Note: the PDK is modified. The flow below ran on ASAP7 with modified .lib files, in which the cells' delays, pin capacitances and power were randomly rescaled. The results are therefore not those of the original ASAP7. The other PDK files (.lef, .gds, wire RC) are unchanged.

==> src/rtl/sdram_port_arbiter_if.sv <==
// Requester and controller signals of the SDRAM port arbiter, bundled as one interface.
// slave is the arbiter's view; master is the surrounding logic (requesters plus controller).
interface sdram_port_arbiter_if #(
   parameter int unsigned ADDR_W = 22,
   parameter int unsigned DATA_W = 16
);
   logic              rd_req;
   logic [ADDR_W-1:0] rd_addr;
   logic              rd_ack;
   logic [DATA_W-1:0] rd_data;
   logic              wr_req;
   logic [ADDR_W-1:0] wr_addr;
   logic [DATA_W-1:0] wr_data;
   logic              wr_ack;
   logic              mc_busy;
   logic              mc_rd_ready;
   logic [DATA_W-1:0] mc_rd_data;
   logic              mc_wr_done;
   logic              mc_rd_enable;
   logic              mc_wr_enable;
   logic [ADDR_W-1:0] mc_addr;
   logic [DATA_W-1:0] mc_wr_data;
   logic [1:0]        owner;

   modport slave (
      input  rd_req, rd_addr, wr_req, wr_addr, wr_data,
      input  mc_busy, mc_rd_ready, mc_rd_data, mc_wr_done,
      output rd_ack, rd_data, wr_ack,
      output mc_rd_enable, mc_wr_enable, mc_addr, mc_wr_data, owner
   );

   modport master (
      output rd_req, rd_addr, wr_req, wr_addr, wr_data,
      output mc_busy, mc_rd_ready, mc_rd_data, mc_wr_done,
      input  rd_ack, rd_data, wr_ack,
      input  mc_rd_enable, mc_wr_enable, mc_addr, mc_wr_data, owner
   );
endinterface

==> src/rtl/sdram_port_arbiter.sv <==
// Shares one SDRAM controller port between the display read path and the user write path.
// Define RD_STARVE_GUARD_EN to bound consecutive read grants while a write is waiting.
module sdram_port_arbiter #(
   parameter int unsigned ADDR_W     = 22,
   parameter int unsigned DATA_W     = 16,
   parameter int unsigned RD_RUN_MAX = 8
) (
   input  logic                i_clk,
   input  logic                i_rst_n,
   sdram_port_arbiter_if.slave io_bus
);
   typedef enum logic [2:0] {
      StIdle,
      StRdIssue,
      StRdWait,
      StWrIssue,
      StWrWait
   } state_e;

   state_e            r_state;
   state_e            w_state_d;
   logic [ADDR_W-1:0] r_addr;
   logic [DATA_W-1:0] r_wr_data;
   logic [DATA_W-1:0] r_rd_data;
   logic              w_rd_grant;
   logic              w_wr_grant;
   logic              w_rd_ack;
   logic              w_wr_ack;
   logic              w_rd_en;
   logic              w_wr_en;
   logic [1:0]        w_owner;
   logic              w_force_wr;

`ifdef RD_STARVE_GUARD_EN
   localparam logic [3:0] RunMax = 4'(RD_RUN_MAX);

   logic [3:0] r_run_cnt;

   // Counts read grants taken while a write is pending; saturates rather than wrapping.
   always_ff @(posedge i_clk or negedge i_rst_n) begin
      if (!i_rst_n) begin
         r_run_cnt <= '0;
      end else if (!io_bus.wr_req || w_wr_grant) begin
         r_run_cnt <= '0;
      end else if (w_rd_grant && (r_run_cnt != 4'hF)) begin
         r_run_cnt <= r_run_cnt + 4'd1;
      end
   end

   assign w_force_wr = (r_run_cnt >= RunMax);
`else
   logic w_unused_run_max;

   assign w_force_wr       = 1'b0;
   assign w_unused_run_max = |RD_RUN_MAX;
`endif

   always_ff @(posedge i_clk or negedge i_rst_n) begin
      if (!i_rst_n) begin
         r_state <= StIdle;
      end else begin
         r_state <= w_state_d;
      end
   end

   always_comb begin
      w_state_d  = r_state;
      w_rd_grant = 1'b0;
      w_wr_grant = 1'b0;
      w_rd_ack   = 1'b0;
      w_wr_ack   = 1'b0;
      w_rd_en    = 1'b0;
      w_wr_en    = 1'b0;
      w_owner    = 2'b00;
      unique case (r_state)
         StIdle: begin
            if (!io_bus.mc_busy) begin
               if (io_bus.wr_req && (w_force_wr || !io_bus.rd_req)) begin
                  w_wr_grant = 1'b1;
                  w_state_d  = StWrIssue;
               end else if (io_bus.rd_req) begin
                  w_rd_grant = 1'b1;
                  w_state_d  = StRdIssue;
               end
            end
         end
         StRdIssue: begin
            w_rd_en   = 1'b1;
            w_owner   = 2'b01;
            w_state_d = StRdWait;
         end
         StRdWait: begin
            w_owner = 2'b01;
            if (io_bus.mc_rd_ready) begin
               w_rd_ack  = 1'b1;
               w_state_d = StIdle;
            end
         end
         StWrIssue: begin
            w_wr_en   = 1'b1;
            w_owner   = 2'b10;
            w_state_d = StWrWait;
         end
         StWrWait: begin
            w_owner = 2'b10;
            if (io_bus.mc_wr_done) begin
               w_wr_ack  = 1'b1;
               w_state_d = StIdle;
            end
         end
         default: w_state_d = StIdle;
      endcase
   end

   // Address and write data are captured on the grant so requester changes after it are ignored.
   always_ff @(posedge i_clk or negedge i_rst_n) begin
      if (!i_rst_n) begin
         r_addr    <= '0;
         r_wr_data <= '0;
      end else if (w_rd_grant) begin
         r_addr <= io_bus.rd_addr;
      end else if (w_wr_grant) begin
         r_addr    <= io_bus.wr_addr;
         r_wr_data <= io_bus.wr_data;
      end
   end

   always_ff @(posedge i_clk or negedge i_rst_n) begin
      if (!i_rst_n) begin
         r_rd_data <= '0;
      end else if (w_rd_ack) begin
         r_rd_data <= io_bus.mc_rd_data;
      end
   end

   // Bypass the capture register in the ack cycle so rd_data is valid alongside rd_ack.
   assign io_bus.rd_data      = w_rd_ack ? io_bus.mc_rd_data : r_rd_data;
   assign io_bus.rd_ack       = w_rd_ack;
   assign io_bus.wr_ack       = w_wr_ack;
   assign io_bus.mc_rd_enable = w_rd_en;
   assign io_bus.mc_wr_enable = w_wr_en;
   assign io_bus.mc_addr      = r_addr;
   assign io_bus.mc_wr_data   = r_wr_data;
   assign io_bus.owner        = w_owner;

endmodule

==> src/flat_wrapper.sv <==
// flat-port wrapper written by rule: the top's interface ports become plain ports
module sdram_port_arbiter_flat 
#(
   parameter int unsigned ADDR_W     = 22,
   parameter int unsigned DATA_W     = 16,
   parameter int unsigned RD_RUN_MAX = 8
)
  (i_clk, i_rst_n, io_bus_rd_req, io_bus_rd_addr, io_bus_wr_req, io_bus_wr_addr, io_bus_wr_data, io_bus_mc_busy, io_bus_mc_rd_ready, io_bus_mc_rd_data, io_bus_mc_wr_done, io_bus_rd_ack, io_bus_rd_data, io_bus_wr_ack, io_bus_mc_rd_enable, io_bus_mc_wr_enable, io_bus_mc_addr, io_bus_mc_wr_data, io_bus_owner);
  sdram_port_arbiter_if #(.ADDR_W(ADDR_W), .DATA_W(DATA_W)) io_bus_i ();
  input  logic i_clk;
  input  logic i_rst_n;
  input wire logic [$bits(io_bus_i.rd_req)-1:0] io_bus_rd_req;
  input wire logic [$bits(io_bus_i.rd_addr)-1:0] io_bus_rd_addr;
  input wire logic [$bits(io_bus_i.wr_req)-1:0] io_bus_wr_req;
  input wire logic [$bits(io_bus_i.wr_addr)-1:0] io_bus_wr_addr;
  input wire logic [$bits(io_bus_i.wr_data)-1:0] io_bus_wr_data;
  input wire logic [$bits(io_bus_i.mc_busy)-1:0] io_bus_mc_busy;
  input wire logic [$bits(io_bus_i.mc_rd_ready)-1:0] io_bus_mc_rd_ready;
  input wire logic [$bits(io_bus_i.mc_rd_data)-1:0] io_bus_mc_rd_data;
  input wire logic [$bits(io_bus_i.mc_wr_done)-1:0] io_bus_mc_wr_done;
  output wire logic [$bits(io_bus_i.rd_ack)-1:0] io_bus_rd_ack;
  output wire logic [$bits(io_bus_i.rd_data)-1:0] io_bus_rd_data;
  output wire logic [$bits(io_bus_i.wr_ack)-1:0] io_bus_wr_ack;
  output wire logic [$bits(io_bus_i.mc_rd_enable)-1:0] io_bus_mc_rd_enable;
  output wire logic [$bits(io_bus_i.mc_wr_enable)-1:0] io_bus_mc_wr_enable;
  output wire logic [$bits(io_bus_i.mc_addr)-1:0] io_bus_mc_addr;
  output wire logic [$bits(io_bus_i.mc_wr_data)-1:0] io_bus_mc_wr_data;
  output wire logic [$bits(io_bus_i.owner)-1:0] io_bus_owner;
  assign io_bus_i.rd_req = io_bus_rd_req;
  assign io_bus_i.rd_addr = io_bus_rd_addr;
  assign io_bus_i.wr_req = io_bus_wr_req;
  assign io_bus_i.wr_addr = io_bus_wr_addr;
  assign io_bus_i.wr_data = io_bus_wr_data;
  assign io_bus_i.mc_busy = io_bus_mc_busy;
  assign io_bus_i.mc_rd_ready = io_bus_mc_rd_ready;
  assign io_bus_i.mc_rd_data = io_bus_mc_rd_data;
  assign io_bus_i.mc_wr_done = io_bus_mc_wr_done;
  assign io_bus_rd_ack = io_bus_i.rd_ack;
  assign io_bus_rd_data = io_bus_i.rd_data;
  assign io_bus_wr_ack = io_bus_i.wr_ack;
  assign io_bus_mc_rd_enable = io_bus_i.mc_rd_enable;
  assign io_bus_mc_wr_enable = io_bus_i.mc_wr_enable;
  assign io_bus_mc_addr = io_bus_i.mc_addr;
  assign io_bus_mc_wr_data = io_bus_i.mc_wr_data;
  assign io_bus_owner = io_bus_i.owner;
  sdram_port_arbiter #(.ADDR_W(ADDR_W), .DATA_W(DATA_W), .RD_RUN_MAX(RD_RUN_MAX)) u_core (.i_clk(i_clk), .i_rst_n(i_rst_n), .io_bus(io_bus_i));
endmodule
==> config.mk <==
export PLATFORM = asap7
export DESIGN_NAME = sdram_port_arbiter_flat
export DESIGN_NICKNAME = d
export VERILOG_FILES = /design/src/rtl/sdram_port_arbiter_if.sv /design/src/rtl/sdram_port_arbiter.sv /design/src/flat_wrapper.sv
export SDC_FILE = /design/constraint.sdc
export NUM_CORES = 1
export LEC_CHECK = 0
export BUFFER_PORTS_ARGS = -buffer_cell BUFx3_ASAP7_75t_R
export CORE_MARGIN = 0.5
export CORE_UTILIZATION = 45
export CORNER = WC
export CTS_BUF_LIST = BUFx8_ASAP7_75t_R BUFx16f_ASAP7_75t_R
export DETAILED_ROUTE_END_ITERATION = 16
export GPL_ROUTABILITY_DRIVEN = 0
export PLACE_DENSITY = 0.77
export SLEW_MARGIN = 20
export SYNTH_ARGS = -nofsm -noshare
export SYNTH_HDL_FRONTEND = slang
export SYNTH_SLANG_ARGS = --single-unit
export WC_NLDM_LIB_FILES = /design/modified/asap7sc7p5t_AO_RVT_SS_nldm_211120.lib /design/modified/asap7sc7p5t_INVBUF_RVT_SS_nldm_220122.lib /design/modified/asap7sc7p5t_OA_RVT_SS_nldm_211120.lib /design/modified/asap7sc7p5t_SIMPLE_RVT_SS_nldm_211120.lib /design/modified/asap7sc7p5t_SEQ_RVT_SS_nldm_220123.lib
==> constraint.sdc <==
# times in ps, capacitances in fF
create_clock -name i_clk -period 940 [get_ports i_clk]
set_input_delay 94 -clock i_clk [delete_from_list [all_inputs] [get_ports i_clk]]
set_output_delay 94 -clock i_clk [all_outputs]
set_load 2 [all_outputs]
==> asap7_excerpts/config.mk <==
# Some lines of asap7/config.mk
# A value set with ?= is a default, which the design's own settings replace.
export DONT_USE_CELLS          = *x1p*_ASAP7* *xp*_ASAP7*
export DONT_USE_CELLS          += SDF* ICG*
export MIN_ROUTING_LAYER       ?= M2
export MIN_CLK_ROUTING_LAYER   ?= M4
export MAX_ROUTING_LAYER       ?= M7
==> asap7_excerpts/tech.lef <==
# Some lines of asap7/lef/asap7_tech_1x_201209.lef
LAYER M1
  TYPE ROUTING ;
  DIRECTION VERTICAL ;
  PITCH 0.036 ;
  WIDTH 0.018 ;
END M1
LAYER M2
  TYPE ROUTING ;
  DIRECTION HORIZONTAL ;
  WIDTH 0.018 ;
  PITCH 0.045 0.036 ;
END M2
LAYER M3
  TYPE ROUTING ;
  DIRECTION VERTICAL ;
  PITCH 0.036 ;
  WIDTH 0.018 ;
END M3
LAYER M4
  TYPE ROUTING ;
  DIRECTION HORIZONTAL ;
  PITCH 0.048 ;
  WIDTH 0.024 ;
END M4
LAYER M5
  TYPE ROUTING ;
  DIRECTION VERTICAL ;
  PITCH 0.048 ;
  WIDTH 0.024 ;
END M5
LAYER M6
  TYPE ROUTING ;
  DIRECTION HORIZONTAL ;
  PITCH 0.064 ;
  WIDTH 0.032 ;
END M6
LAYER M7
  TYPE ROUTING ;
  DIRECTION VERTICAL ;
  PITCH 0.064 ;
  WIDTH 0.032 ;
  TYPE ROUTING ;
  DIRECTION VERTICAL ;
END M7
# Some lines of asap7/lef/asap7sc7p5t_28_R_1x_220121a.lef
SITE asap7sc7p5t
  CLASS CORE ;
  SIZE 0.054 BY 0.270 ;
END asap7sc7p5t
==> asap7_excerpts/setRC.tcl <==
# Some lines of asap7/setRC.tcl
# Resistance in kohm and capacitance in fF, per um of wire. Final timing uses extracted values instead.
set_layer_rc -layer M2 -resistance 4.62311E-02 -capacitance 1.84542E-01
set_layer_rc -layer M3 -resistance 3.63251E-02 -capacitance 1.53955E-01
set_layer_rc -layer M4 -resistance 2.03083E-02 -capacitance 1.89434E-01
set_layer_rc -layer M5 -resistance 1.93005E-02 -capacitance 1.71593E-01
set_layer_rc -layer M6 -resistance 1.18619E-02 -capacitance 1.76146E-01
set_layer_rc -layer M7 -resistance 1.25311E-02 -capacitance 1.47030E-01
set_wire_rc -signal -resistance 3.23151E-02 -capacitance 1.73323E-01
set_wire_rc -clock -resistance 5.13971E-02 -capacitance 1.44549E-01
==> asap7_excerpts/modified/cells.lib <==
/* modified .lib (not the original values) */
/* Excerpt of the modified library that the flow read. Cells: for some kinds of gate, the type with
   the most total area after synthesis (run 1). It also covers part of the worst setup path after
   synthesis (run 1). Delay tables are given for some arcs of that path, cut to the rows and columns
   near its slews and loads. Where several tables fit an arc's edges, the slowest sets its delay;
   tables that set no delay on this path are left out. Further tables are examples, with their first
   few index points only. Units and nominal conditions, the same in each file, are given once.
   Everything else is left out. */
/* /design/modified/asap7sc7p5t_AO_RVT_SS_nldm_211120.lib (modified) */
library (asap7sc7p5t_AO_RVT_SS_nldm_211120) {
  delay_model : table_lookup;
  capacitive_load_unit (1,ff);
  leakage_power_unit : "1pW";
  time_unit : "1ps";
  voltage_unit : "1V";
  input_threshold_pct_fall : 50;
  input_threshold_pct_rise : 50;
  nom_voltage : 0.63;
  output_threshold_pct_fall : 50;
  output_threshold_pct_rise : 50;
  slew_lower_threshold_pct_fall : 10;
  slew_lower_threshold_pct_rise : 10;
  slew_upper_threshold_pct_fall : 90;
  slew_upper_threshold_pct_rise : 90;
  lu_table_template (delay_template_7x7_x1) {
    variable_1 : input_net_transition;
    variable_2 : total_output_net_capacitance;
  }
  power_lut_template (power_template_7x7_x1) {
    variable_1 : input_transition_time;
    variable_2 : total_output_net_capacitance;
  }
  cell (AO21x1_ASAP7_75t_R) {
    area : 0.08748;
    leakage_power () {
      value : 3366.65;
    }
    pin (Y) {
      direction : output;
      function : "(A1 * A2) + (B)";
      internal_power () {
        related_pin : "B";
        when : "(!A1 * !A2)";
        rise_power (power_template_7x7_x1) {
          index_1 ("5, 10, 20");
          index_2 ("0.72, 1.44, 2.88");
          values ( \
            "0.0693566, 0.0716318, 0.0733706", \
            "0.0673476, 0.0697108, 0.0716139", \
            "0.0636538, 0.0657448, 0.0681125" \
          );
        }
      }
    }
    pin (A1) {
      direction : input;
      capacitance : 0.679148;
    }
    pin (A2) {
      direction : input;
      capacitance : 0.697293;
    }
    pin (B) {
      direction : input;
      capacitance : 0.698466;
    }
  }
  cell (AO21x2_ASAP7_75t_R) {
    area : 0.10206;
    pin (Y) {
      direction : output;
      function : "(A1 * A2) + (B)";
      timing () {
        related_pin : "B";
        timing_sense : positive_unate;
        timing_type : combinational;
        when : "(!A1 * A2)";
        cell_fall (delay_template_7x7_x1) {
          index_1 ("20, 40");
          index_2 ("1.44, 2.88");
          values ( \
            "50.0892, 56.4342", \
            "55.9788, 62.2983" \
          );
        }
      }
    }
    pin (A1) {
      direction : input;
      capacitance : 0.679738;
    }
    pin (A2) {
      direction : input;
      capacitance : 0.699186;
    }
    pin (B) {
      direction : input;
      capacitance : 0.69998;
    }
  }
}
/* /design/modified/asap7sc7p5t_INVBUF_RVT_SS_nldm_220122.lib (modified) */
library (asap7sc7p5t_INVBUF_RVT_SS_nldm_211120) {
  lu_table_template (delay_template_7x7_x1) {
    variable_1 : input_net_transition;
    variable_2 : total_output_net_capacitance;
  }
  cell (BUFx12f_ASAP7_75t_R) {
    area : 0.26244;
    pin (Y) {
      direction : output;
      function : "A";
      timing () {
        related_pin : "A";
        timing_sense : positive_unate;
        timing_type : combinational;
        cell_rise (delay_template_7x7_x1) {
          index_1 ("20, 40");
          index_2 ("5.76, 11.52");
          values ( \
            "24.0771, 27.6381", \
            "29.9845, 33.5784" \
          );
        }
      }
    }
    pin (A) {
      direction : input;
      capacitance : 2.39337;
    }
  }
  cell (BUFx2_ASAP7_75t_R) {
    area : 0.0729;
    leakage_power () {
      value : 3960.39;
    }
    pin (Y) {
      direction : output;
      function : "A";
    }
    pin (A) {
      direction : input;
      capacitance : 0.55715;
    }
  }
  cell (INVx1_ASAP7_75t_R) {
    area : 0.04374;
    leakage_power () {
      value : 947.592;
    }
    pin (Y) {
      direction : output;
      function : "!A";
    }
    pin (A) {
      direction : input;
      capacitance : 0.625067;
    }
  }
  cell (INVx4_ASAP7_75t_R) {
    area : 0.08748;
    pin (Y) {
      direction : output;
      function : "!A";
      timing () {
        related_pin : "A";
        timing_sense : negative_unate;
        timing_type : combinational;
        cell_rise (delay_template_7x7_x1) {
          index_1 ("20, 40, 80, 160");
          index_2 ("2.88, 5.76");
          values ( \
            "18.5773, 24.938", \
            "24.5944, 33.3549", \
            "32.4484, 44.743", \
            "42.4279, 59.1762" \
          );
        }
      }
    }
    pin (A) {
      direction : input;
      capacitance : 2.34462;
    }
  }
}
/* /design/modified/asap7sc7p5t_OA_RVT_SS_nldm_211120.lib (modified) */
library (asap7sc7p5t_OA_RVT_SS_nldm_211120) {
  lu_table_template (delay_template_7x7_x1) {
    variable_1 : input_net_transition;
    variable_2 : total_output_net_capacitance;
  }
  power_lut_template (power_template_7x7_x1) {
    variable_1 : input_transition_time;
    variable_2 : total_output_net_capacitance;
  }
  cell (OA21x2_ASAP7_75t_R) {
    area : 0.10206;
    leakage_power () {
      value : 6214.24;
    }
    pin (Y) {
      direction : output;
      function : "(A1 * B) + (A2 * B)";
      timing () {
        related_pin : "A1";
        timing_sense : positive_unate;
        timing_type : combinational;
        cell_rise (delay_template_7x7_x1) {
          index_1 ("5, 10, 20");
          index_2 ("1.44, 2.88");
          values ( \
            "27.7815, 33.1195", \
            "29.1901, 34.5355", \
            "32.3662, 37.6861" \
          );
        }
      }
      internal_power () {
        related_pin : "B";
        when : "(!A1 * A2)";
        rise_power (power_template_7x7_x1) {
          index_1 ("5, 10");
          index_2 ("1.44, 2.88, 5.76");
          values ( \
            "0.162432, 0.169567, 0.176215", \
            "0.160159, 0.167043, 0.173806" \
          );
        }
      }
    }
    pin (A1) {
      direction : input;
      capacitance : 0.569436;
    }
    pin (A2) {
      direction : input;
      capacitance : 0.602646;
    }
    pin (B) {
      direction : input;
      capacitance : 0.590085;
    }
  }
}
/* /design/modified/asap7sc7p5t_SIMPLE_RVT_SS_nldm_211120.lib (modified) */
library (asap7sc7p5t_SIMPLE_RVT_SS_nldm_211120) {
  lu_table_template (delay_template_7x7_x1) {
    variable_1 : input_net_transition;
    variable_2 : total_output_net_capacitance;
  }
  cell (AND3x1_ASAP7_75t_R) {
    area : 0.08748;
    leakage_power () {
      value : 2201.39;
    }
    pin (Y) {
      direction : output;
      function : "(A * B * C)";
      timing () {
        related_pin : "A";
        timing_sense : positive_unate;
        timing_type : combinational;
        cell_rise (delay_template_7x7_x1) {
          index_1 ("5, 10, 20");
          index_2 ("0.72, 1.44");
          values ( \
            "30.0976, 35.5728", \
            "31.2337, 36.6766", \
            "33.8379, 39.2968" \
          );
        }
      }
    }
    pin (A) {
      direction : input;
      capacitance : 0.499288;
    }
    pin (B) {
      direction : input;
      capacitance : 0.465131;
    }
    pin (C) {
      direction : input;
      capacitance : 0.464412;
    }
  }
  cell (NAND2x1_ASAP7_75t_R) {
    area : 0.08748;
    leakage_power () {
      value : 1856.22;
    }
    pin (Y) {
      direction : output;
      function : "(!A) + (!B)";
      timing () {
        related_pin : "B";
        timing_sense : negative_unate;
        timing_type : combinational;
        cell_fall (delay_template_7x7_x1) {
          index_1 ("80, 160");
          index_2 ("0.72, 1.44");
          values ( \
            "25.2646, 33.0052", \
            "31.7776, 42.5956" \
          );
        }
      }
    }
    pin (A) {
      direction : input;
      capacitance : 0.869405;
    }
    pin (B) {
      direction : input;
      capacitance : 0.868977;
    }
  }
  cell (NOR2x1_ASAP7_75t_R) {
    area : 0.08748;
    leakage_power () {
      value : 2069.37;
    }
    pin (Y) {
      direction : output;
      function : "(!A * !B)";
      timing () {
        related_pin : "B";
        timing_sense : negative_unate;
        timing_type : combinational;
        cell_fall (delay_template_7x7_x1) {
          index_1 ("10, 20, 40");
          index_2 ("0.72, 1.44");
          values ( \
            "16.2489, 21.3632", \
            "21.1792, 26.415", \
            "28.2188, 35.3483" \
          );
        }
      }
    }
    pin (A) {
      direction : input;
      capacitance : 0.949607;
    }
    pin (B) {
      direction : input;
      capacitance : 0.965211;
    }
  }
  cell (OR3x1_ASAP7_75t_R) {
    area : 0.08748;
    leakage_power () {
      value : 1514.19;
    }
    pin (Y) {
      direction : output;
      function : "(A) + (B) + (C)";
    }
    pin (A) {
      direction : input;
      capacitance : 0.593113;
    }
    pin (B) {
      direction : input;
      capacitance : 0.551775;
    }
    pin (C) {
      direction : input;
      capacitance : 0.552338;
    }
  }
  cell (OR3x2_ASAP7_75t_R) {
    area : 0.10206;
    pin (Y) {
      direction : output;
      function : "(A) + (B) + (C)";
      timing () {
        related_pin : "C";
        timing_sense : positive_unate;
        timing_type : combinational;
        cell_fall (delay_template_7x7_x1) {
          index_1 ("20, 40");
          index_2 ("2.88, 5.76, 11.52");
          values ( \
            "75.9341, 88.0433, 107.94", \
            "80.2806, 92.3588, 112.277" \
          );
        }
      }
    }
    pin (A) {
      direction : input;
      capacitance : 0.593719;
    }
    pin (B) {
      direction : input;
      capacitance : 0.549461;
    }
    pin (C) {
      direction : input;
      capacitance : 0.58136;
    }
  }
  cell (TIEHIx1_ASAP7_75t_R) {
    area : 0.04374;
    leakage_power () {
      value : 1.9862;
    }
    pin (H) {
      direction : output;
      function : "1";
    }
  }
}
/* /design/modified/asap7sc7p5t_SEQ_RVT_SS_nldm_220123.lib (modified) */
library (asap7sc7p5t_SEQ_RVT_SS_nldm_220123) {
  lu_table_template (delay_template_7x7) {
    variable_1 : input_net_transition;
    variable_2 : total_output_net_capacitance;
  }
  power_lut_template (passive_power_template_7x1) {
    variable_1 : input_transition_time;
  }
  cell (DFFASRHQNx1_ASAP7_75t_R) {
    area : 0.37908;
    leakage_power () {
      value : 4725.18;
    }
    pin (QN) {
      direction : output;
      function : "IQN";
      timing () {
        related_pin : "CLK";
        timing_sense : non_unate;
        timing_type : rising_edge;
        cell_rise (delay_template_7x7) {
          index_1 ("5, 10");
          index_2 ("2.88, 5.76");
          values ( \
            "126.132, 155.141", \
            "128.54, 157.548" \
          );
        }
      }
    }
    pin (CLK) {
      direction : input;
      capacitance : 0.438322;
      internal_power () {
        when : "(!D * !RESETN * !SETN * !QN)";
        rise_power (passive_power_template_7x1) {
          index_1 ("5, 10, 20");
          values ( \
            "0.146465, 0.14538, 0.143662" \
          );
        }
      }
    }
    pin (D) {
      direction : input;
      capacitance : 0.533089;
    }
    pin (RESETN) {
      direction : input;
      capacitance : 0.711065;
    }
    pin (SETN) {
      direction : input;
      capacitance : 1.03667;
    }
    ff (IQN,IQNN) {
      clear : "!SETN";
      clocked_on : "CLK";
      next_state : "!D";
      preset : "!RESETN";
    }
  }
}
Results with the modified .lib:
Use of the excerpt's cells after synthesis (run 1)
- instances and area (cell type ; number ; total area (um2)):
    DFFASRHQNx1 ; 57 ; 21.608
    AO21x1 ; 46 ; 4.024
    OA21x2 ; 27 ; 2.756
    NAND2x1 ; 30 ; 2.624
    INVx1 ; 47 ; 2.056
    BUFx2 ; 15 ; 1.094
    NOR2x1 ; 5 ; 0.437
    AO21x2 ; 4 ; 0.408
    AND3x1 ; 3 ; 0.262
    BUFx12f ; 1 ; 0.262
    OR3x1 ; 3 ; 0.262
    OR3x2 ; 1 ; 0.102
    INVx4 ; 1 ; 0.087
    TIEHIx1 ; 1 ; 0.044
    types not in the excerpt (8) ; 32 ; 3.747
    all cells ; 273 ; 39.774

Cell delays on the worst setup path before layout (run 1)
Ideal clock, no wire load.
- kind: reg-to-output
- launch clock arrival: 0.0 ps
- arc by arc (cell type ; timing arc ; edges ; slew at the input (ps) ; load capacitance (fF) ; cell delay (ps) ; output arrival (ps)):
    DFFASRHQNx1 ; CLK to QN ; rise to rise ; 0.0 ; 3.37 ; 128.7 ; 128.7
    NAND2x1 ; B to Y ; rise to fall ; 89.5 ; 1.09 ; 30.2 ; 158.9
    OR3x2 ; C to Y ; fall to fall ; 35.6 ; 5.19 ; 89.0 ; 247.9
    INVx4 ; A to Y ; fall to rise ; 51.7 ; 3.36 ; 28.5 ; 276.5
    BUFx12f ; A to Y ; rise to rise ; 33.7 ; 9.35 ; 30.4 ; 306.8
    NOR2x1 ; B to Y ; rise to fall ; 17.2 ; 0.70 ; 19.7 ; 326.5
    AO21x2 ; B to Y ; fall to fall ; 30.8 ; 2.53 ; 58.1 ; 384.5
- arrival: 384.5 ps
- data required time: 846.0 ps
- setup slack: 461.5 ps

Results with the modified .lib:
==> metrics, run 1 <==
sequential power share 30.3%; Sw Pwr 0.106 mW; power share of the clock group 16.5%; insertion delay to the later sink of the worst-skew pair 66 ps; CTS clk-pin slew, worst paths 18 ps; first-pass GRT wire length 1.41 mm; Synth cell types 22; yosys warns 1; simple logic cell fraction of the synthesized area between 10% and 20%; Hold/Removal Path Class in2async; drt drc 0; P_int approximately 0.17 mW; Core Area 85.8 um2; largest net degree at the start of global routing 58; post-synthesis register bit count 57; Cells after Synth 273; DRT iter0 DRCs 78; xor/xnor share of the synthesized area 0%; chip width 10.4 um; largest family of logic cells by synthesized area compound AO/OA/AOI/OAI gates; cts hold-fix bufs 0; TritonCTS clock tree built; Data arrival, critical path just under 600 ps; Mapped Area 39.8 um2; fillcell total 462; Crit. End Element output port; # rows 34; detailed-route wire length per cell around 1.6 um; Die Area 108 um2; crit path launch type flip-flop; area leader, netlist DFFASRHQNx1; CTS resizes 0; overall routing resource usage 10.0%; cts bufs inserted 9; H-Tree Depth 3; Adder-Cell Fraction of Synth Area 0%; top post-synthesis cells by area DFFASRHQNx1 (54%), AO21x1 (10%), OA21x2 (6.9%); Routed WL 858 um; overall power ~0.27 mW; mean area per synthesized cell 0.146 um2; max frequency ~1500 MHz; fin nets 552; Vias/cell 5.95; Root Buffer BUFx8; Required @ worst endpoint 846 ps; setup repair bufs after CTS 0; post-route setup slack about 250 ps; Port Buffer Count 142; Worst slew margin 35.7%; Leak between 1000 and 1500 nW; ant diodes 0; Top FF cell, synth DFFASRHQNx1; post-synth top area share 54.3%; CTS Sinks 57; min cycle time layout just under 700 ps; Max Cap Viol 0; Largest stage delay, worst path 143 ps; Worst-Margin Slew 206 ps; Comb power frac 53.2%; First-pass DRT Iterations 4; vias in the first global route 3148; total grt overflow 0; worst-path fanout max 23; pre-CTS setup slack 330 ps; final count of negative-setup-slack endpoints 0; PD cells 4700 mW/mm2; clock tree buffer depth 2; top-count cell post-synth DFFASRHQNx1; switching part of the total 38.9%; Die Ht 10.4 um; share of layout cells above drive strength 1 46.3%; leading cell types by count after synthesis DFFASRHQNx1 (57), INVx1 (47), AO21x1 (46); Hold WS 18.2 ps; post-DP HPWL 655 um; Final Cycle Share about 73%; Area growth syn-to-layout 45.9%; RSZ-0062 raised after global routing false; Setup TNS 0 ps; Compound-Gate Fraction of Synth Area roughly a quarter; DR vias 3218; Initial Utilization between 40 and 50%; Post-DRT Antenna Nets 0; maximum VDD drop around 1400 uV; I/O pins 143; cells along the critical path NAND2x1 -> OR3x2 -> INVx4 -> NOR2x1 -> AO21x1 -> BUFx3; final hold vios 0; pins over their slew limit 0; Synth async-reset ratio 100%; Final Skew ~2.8 ps; Seq/Total Area, Yosys 54.3%; Crit Path Category reg2out; status finished, final reports clean; CP max-delay cell DFFASRHQNx1
layer usage:
metal  global-route usage (%)  share of wire, %  wire length (um)
M5                       4.61               5.8                50
M6                          0                 0                 0
M2                       22.2                35               300
M3                       18.6                46               398
M7                          0                 0                 0
M4                       4.48                13               108
registers in the layout (all words and copies together), names as in the netlist:
name and flops:
u_core.io_bus.mc_addr 22, u_core.io_bus.mc_wr_data 16, u_core.r_rd_data 16, u_core.r_state 3
layout by cell type, fill, tap and decap left out, types with 3 or more instances in the layout:
| cell type | instances |
|---|---|
| AO21x1 | 46 |
| TIEHIx1 | 57 |
| INVx1 | 48 |
| BUFx3 | 144 |
| OA21x2 | 27 |
| DFFASRHQNx1 | 57 |
| OR3x1 | 3 |
| OA211x2 | 22 |
| NOR2x1 | 5 |
| AO21x2 | 4 |
| NAND2x1 | 30 |
| BUFx8 | 12 |
| AND3x1 | 3 |
critical path, delay by kind of cell, from the launching register on:
kind	cells	cell delay, ps
flip-flops	1	143
buffers and inverters	2	108
AO/OA/AOI/OAI	1	53
AND/OR/NAND/NOR	3	215
per-stage QoR:
stage                     utilization (%)  area [um2]  instances
after global placement               63.9        54.8        520
after CTS                            67.1        57.6        539
final                                67.6        58.0        541
after detailed placement             64.5        55.3        524
after floorplan                         -        42.2        329
after global routing                 67.6        58.0        541
power by group through the flow:
stage	clock network, mW	registers, mW	logic [mW]
2_1_floorplan	0	0.0816	0.0987
3_3_place_gp	0	0.0827	0.143
3_5_place_dp	0	0.0834	0.145
4_1_cts	0.0454	0.0828	0.146
5_1_grt	0.0471	0.0844	0.152
6_report	0.0450	0.0826	0.145
path summary, 6_finish.rpt:
path,start,slack (ps),to,cells after the start
min in group i_clk,io_bus_mc_wr_done,30,u_core.r_state[2]$_DFFE_PN0P_,2
worst min register to register,u_core.r_rd_data[12]$_DFF_PN0_,117,u_core.r_rd_data[12]$_DFF_PN0_,2
worst min-delay path,i_rst_n,18,u_core.io_bus.mc_addr[9]$_DFFE_PN0P_,1
max in group asynchronous,i_rst_n,775,u_core.r_rd_data[9]$_DFF_PN0_,3
worst max register to register,u_core.r_state[2]$_DFFE_PN0P_,392,u_core.io_bus.mc_addr[9]$_DFFE_PN0P_,6
worst max-delay path,u_core.r_state[2]$_DFFE_PN0P_,254,io_bus_rd_data[15],6
final cells by class:
type                       instances  area, um2  share of cell area [%]
clock buffer                      12       2.10                    3.62
clock inverter                     3      0.190                   0.327
inverter                          48       2.14                    3.69
multi-input combinational        147       14.1                    24.3
sequential                        57       21.6                    37.2
tap                               68       1.98                    3.42
tie                               57       2.49                    4.30
timing repair buffer             149       13.4                    23.1
logic make-up after synthesis:
kind of cell / count (synthesis)
flops: 57
simple gates: 46
other cells: 1
compound gates: 101
buf+inv: 68
Power figures use the tool's default switching activity.
==> run 2, diff against run 1 <==
--- a/config.mk
+++ b/config.mk
@@ -7,12 +7,12 @@
 export LEC_CHECK = 0
 export BUFFER_PORTS_ARGS = -buffer_cell BUFx3_ASAP7_75t_R
 export CORE_MARGIN = 0.5
-export CORE_UTILIZATION = 45
+export CORE_UTILIZATION = 44
 export CORNER = WC
 export CTS_BUF_LIST = BUFx8_ASAP7_75t_R BUFx16f_ASAP7_75t_R
 export DETAILED_ROUTE_END_ITERATION = 16
 export GPL_ROUTABILITY_DRIVEN = 0
-export PLACE_DENSITY = 0.77
+export PLACE_DENSITY = 0.78
 export SLEW_MARGIN = 20
 export SYNTH_ARGS = -nofsm -noshare
 export SYNTH_HDL_FRONTEND = slang
==> constraint.sdc (replaced) <==
# times in ps, capacitances in fF
create_clock -name i_clk -period 600 [get_ports i_clk]
set_input_delay 60 -clock i_clk [delete_from_list [all_inputs] [get_ports i_clk]]
set_output_delay 60 -clock i_clk [all_outputs]
set_load 2 [all_outputs]
Results with the modified .lib:
==> metrics, run 2 (synthesized netlist as in run 1, its figures left out) <==
status finished, final reports clean; Multi-input gate area approximately 14 um2; Sw Pwr 0.165 mW; Reg-to-Reg Start u_core.r_state[1]$_DFFE_PN0P_; Crit Path Category reg2out; power share of the clock group between 10% and 20%; Register Area ~22 um2; hold depth 2; commonest non-fill, non-tap cell in the layout BUFx3; Initial Utilization 44.5%; Area growth syn-to-layout 46.6%; Core Area 89.3 um2; post-DP HPWL 615 um; Worst Setup EP io_bus_rd_data[8]; Max Cap Viol 0; GR Util M4 around 4.4%; final hold vios 0; crit path launch type flip-flop; Largest stage delay, worst path 143 ps; ant diodes 0; reg2reg end u_core.io_bus.mc_wr_data[5]$_DFFE_PN0P_; first-pass GRT wire length 1.34 mm; H-Tree Depth 3; Die Area 110 um2; vias in the first global route 3126; share of layout cells above drive strength 1 46.8%; largest net degree at the start of global routing 58; post-route setup slack 34.7 ps; DRT iter0 DRCs 57; drt drc 0; worst-path fanout max 22; global routing's busiest layer M2; GR Layer Usage M2 roughly 20%; chip width 10.5 um; cts bufs inserted 9; switching part of the total 38.9%; I/O pins 143; fin util 65.3%; CTS Sinks 57; Port Buffer Count 142; First-pass DRT Iterations 3; Final Cycle Share between 90% and 100%; Data arrival, critical path 505 ps; TritonCTS clock tree built; CP max-delay cell DFFASRHQNx1; Post-DRT Antenna Nets 0; fillcell total between 400 and 500; maximum VDD drop 2200 uV; Setup TNS 0 ps; detailed-route wire length per cell 1.50 um; total grt overflow 0; most used cell, CP NAND2x1; Worst-Margin Slew ~140 ps; final instance area 58.3 um2; Leak 1130 nW; Crit. End Element output port; PD cells roughly 7300 mW/mm2; cells along the critical path NAND2x1 -> OR3x2 -> BUFx2 -> NAND2x1 -> OA21x2 -> BUFx3; Hold/Removal Path Class in2reg; most frequent cells in the layout BUFx3 (143), DFFASRHQNx1 (57), TIEHIx1 (57); clock tree buffer depth 2; reg2reg path depth 5; insertion delay to the later sink of the worst-skew pair roughly 66 ps; overall power 0.425 mW; worst reg-to-reg setup slack 109 ps; Routed WL 821 um; DP Area 55.3 um2; Critical Path Start u_core.r_state[2]$_DFFE_PN0P_; Comb power frac between 50 and 60%; Required @ worst endpoint 540 ps; CTS clk-pin slew, worst paths 19 ps; RSZ-0062 raised after global routing false; setup repair bufs after CTS 0; DR vias 3208; # rows 35; Die Ht 10.5 um; Final Skew 3.40 ps; Root Buffer BUFx8; Worst slew margin around 56%; final count of negative-setup-slack endpoints 0; overall routing resource usage 9.26%; min cycle time layout between 500 and 600 ps; fin nets 556; max frequency 1770 MHz; pre-CTS setup slack approximately 110 ps; P_int 0.259 mW; max reg flops 22; Vias/cell 5.86; pins over their slew limit 0; M3 usage in global routing between 10% and 20%; sequential power share between 30 and 40%
[run 2: how the worst min path moves through the flow]
stage                                  start                                        to
after CTS                 io_bus_wr_data[10]  u_core.io_bus.mc_wr_data[10]$_DFFE_PN0P_
final                      io_bus_wr_data[0]   u_core.io_bus.mc_wr_data[0]$_DFFE_PN0P_
after floorplan                      i_rst_n      u_core.io_bus.mc_addr[0]$_DFFE_PN0P_
after global placement     io_bus_mc_wr_done             u_core.r_state[2]$_DFFE_PN0P_
after detailed placement   io_bus_mc_wr_done             u_core.r_state[2]$_DFFE_PN0P_
after global routing       io_bus_wr_data[0]   u_core.io_bus.mc_wr_data[0]$_DFFE_PN0P_
[run 2: critical path: cells and delay by family, from the launching register on]
kind	cells	cell delay, ps
DFF	1	143
and+or+nand+nor	3	153
buffers and inverters	2	102
AOI/OAI and AO/OA	1	37
[run 2: per-layer routing]
metal  up-vias  wire length (um)
M7           -                 0
M6           0                 0
M5           0                39
M4          73               107
M3         238               383
M2        1664               291
M1        1233                 -
[run 2: what timing repair did]
item | CTS | global route
endpoints found under the hold margin | 1 | 9
gates resized for setup | 0 | 0
hold buffers | 1 | 2
[run 2: area by class of cell]
| class | instances | share of cell area, % |
|---|---|---|
| clock inverters | 3 | 0.325 |
| well taps | 70 | 3.50 |
| multi-input cells | 147 | 24.2 |
| clock buffers | 12 | 3.60 |
| repair buffers | 153 | 23.4 |
| inverters | 48 | 3.68 |
| tie cells | 57 | 4.28 |
| flip-flops and latches | 57 | 37.1 |
[run 2: stage by stage]
step,instances,hold WS (ps)
after floorplan,329,23.3
after global placement,527,70.1
after detailed placement,527,69.5
after CTS,543,14.6
after global routing,547,13.1
final,547,14.7
[run 2: power groups by stage]
stage	sequential, mW	clock (mW)	combinational (mW)
CTS	0.129	0.0709	0.226
floorplan	0.128	0	0.154
global placement	0.130	0	0.223
detailed placement	0.130	0	0.225
finish	0.129	0.0703	0.225
global route	0.132	0.0738	0.237
==> run 3, diff against run 2 <==
--- a/config.mk
+++ b/config.mk
@@ -6,6 +6,7 @@
 export NUM_CORES = 1
 export LEC_CHECK = 0
 export BUFFER_PORTS_ARGS = -buffer_cell BUFx3_ASAP7_75t_R
+export CORE_ASPECT_RATIO = 0.6
 export CORE_MARGIN = 0.5
 export CORE_UTILIZATION = 44
 export CORNER = WC
Results with the modified .lib:
==> metrics, run 3 (synthesized netlist as in run 1, its figures left out) <==
I/O pins 143; final instance area 58.1 um2; maximum VDD drop 1660 uV; Max Cap Viol 0; min cycle time layout 571 ps; chip width roughly 13 um; CTS Sinks 57; fillcell total roughly 500; Critical Path Start u_core.r_state[2]$_DFFE_PN0P_; RSZ-0062 raised after global routing false; pre-CTS setup slack 108 ps; setup repair bufs after CTS 0; Die Ht 8.36 um; CTS clk-pin slew, worst paths ~20 ps; Leak 1140 nW; commonest non-fill, non-tap cell in the layout BUFx3; Final Cycle Share 95.2%; share of layout cells above drive strength 1 47.3%; Worst slew margin 57.0%; Crit Path Category reg2out; Final Skew 2.85 ps; cts hold-fix bufs 1; clock tree buffer depth 2; max reg flops 22; overall power roughly 0.43 mW; Die Area 111 um2; Core Area 89.0 um2; Initial Utilization 44.7%; worst-path fanout max 22; pins over their slew limit 0; Required @ worst endpoint approximately 540 ps; PD cells 7400 mW/mm2; total grt overflow 0; TritonCTS clock tree built; Port Buffer Count 142; detailed-route wire length per cell around 1.6 um; CTS resizes 0; drt drc 0; Data arrival, critical path about 510 ps; Post-DRT Antenna Nets 0; # rows 27; First-pass DRT Iterations 4; cts bufs inserted 9; post-DP HPWL 656 um; status finished, final reports clean; Crit. End Element output port; Setup TNS 0 ps; insertion delay to the later sink of the worst-skew pair about 67 ps; Routed WL 858 um; crit path launch type flip-flop; first-pass GRT wire length 1.38 mm; max frequency between 1500 and 2000 MHz; Hold/Removal Path Class in2reg; most frequent cells in the layout BUFx3 (145), DFFASRHQNx1 (57), TIEHIx1 (57); Vias/cell 6.10; final hold vios 0; Area growth syn-to-layout 46.1%; placed cells roughly 510; largest net degree at the start of global routing 58; overall routing resource usage 9.92%; Worst-Margin Slew 138 ps; post-route setup slack 28.7 ps; DP Area 55.0 um2; hold wc startpoint io_bus_wr_data[3]; H-Tree Depth 3; final count of negative-setup-slack endpoints 0; Root Buffer BUFx8; vias in the first global route 3074; DRT iter0 DRCs 51; Final Non-Filler Cells 534; Reg-to-Reg Start u_core.r_state[1]$_DFFE_PN0P_; DR vias about 3300; fin nets approximately 560; ant diodes 0
-- run 3: worst paths after layout --
kind / slack [ps] / to / cells after the start
setup reg to reg: 115 / u_core.io_bus.mc_wr_data[1]$_DFFE_PN0P_ / 5
max in group asynchronous: 472 / u_core.io_bus.mc_addr[13]$_DFFE_PN0P_ / 5
setup / recovery: 29 / io_bus_rd_data[7] / 6
hold / removal: 12 / u_core.io_bus.mc_wr_data[3]$_DFFE_PN0P_ / 2
min in group asynchronous: 18 / u_core.r_rd_data[3]$_DFF_PN0_ / 3
hold reg to reg: 119 / u_core.r_rd_data[8]$_DFF_PN0_ / 2
-- run 3: stage by stage --
step                      util (%)  hold slack (ps)
after floorplan                  -             23.3
after global placement        61.3             68.7
after detailed placement      61.8             68.9
after CTS                     64.6             10.2
after global routing          65.3             7.95
final                         65.3             12.2
-- run 3: final cells by class --
type | instances | area, um2 | share of cell area [%]
Tie cell | 57 | 2.49 | 4.29
Multi-Input combinational cell | 147 | 14.1 | 24.3
Clock buffer | 10 | 1.90 | 3.26
Sequential cell | 57 | 21.6 | 37.2
Clock inverter | 6 | 0.452 | 0.778
Timing Repair Buffer | 155 | 13.9 | 23.8
Tap cell | 54 | 1.57 | 2.71
Inverter | 48 | 2.14 | 3.69
-- run 3: report_power, final --
part / switching (mW) / internal [mW]
logic: 0.112 / 0.114
clock network: 0.0369 / 0.0364
registers: 0.0221 / 0.108
total: 0.171 / 0.258
-- run 3: worst max-delay path, cell delays in order (launching register included) --
cell,delay [ps]
DFFASRHQNx1,143
NAND2x1,36
OR3x2,82
BUFx2,74
NAND2x1,39
OA21x2,37
BUFx3,27
-- run 3: routing by layer --
metal	up-vias	track usage (%)	wire (um)
M4	93	4.96	105
M3	264	17.8	377
M6	0	0	0
M7	-	0	0
M2	1663	21.6	309
M1	1238	-	-
M5	0	4.79	65
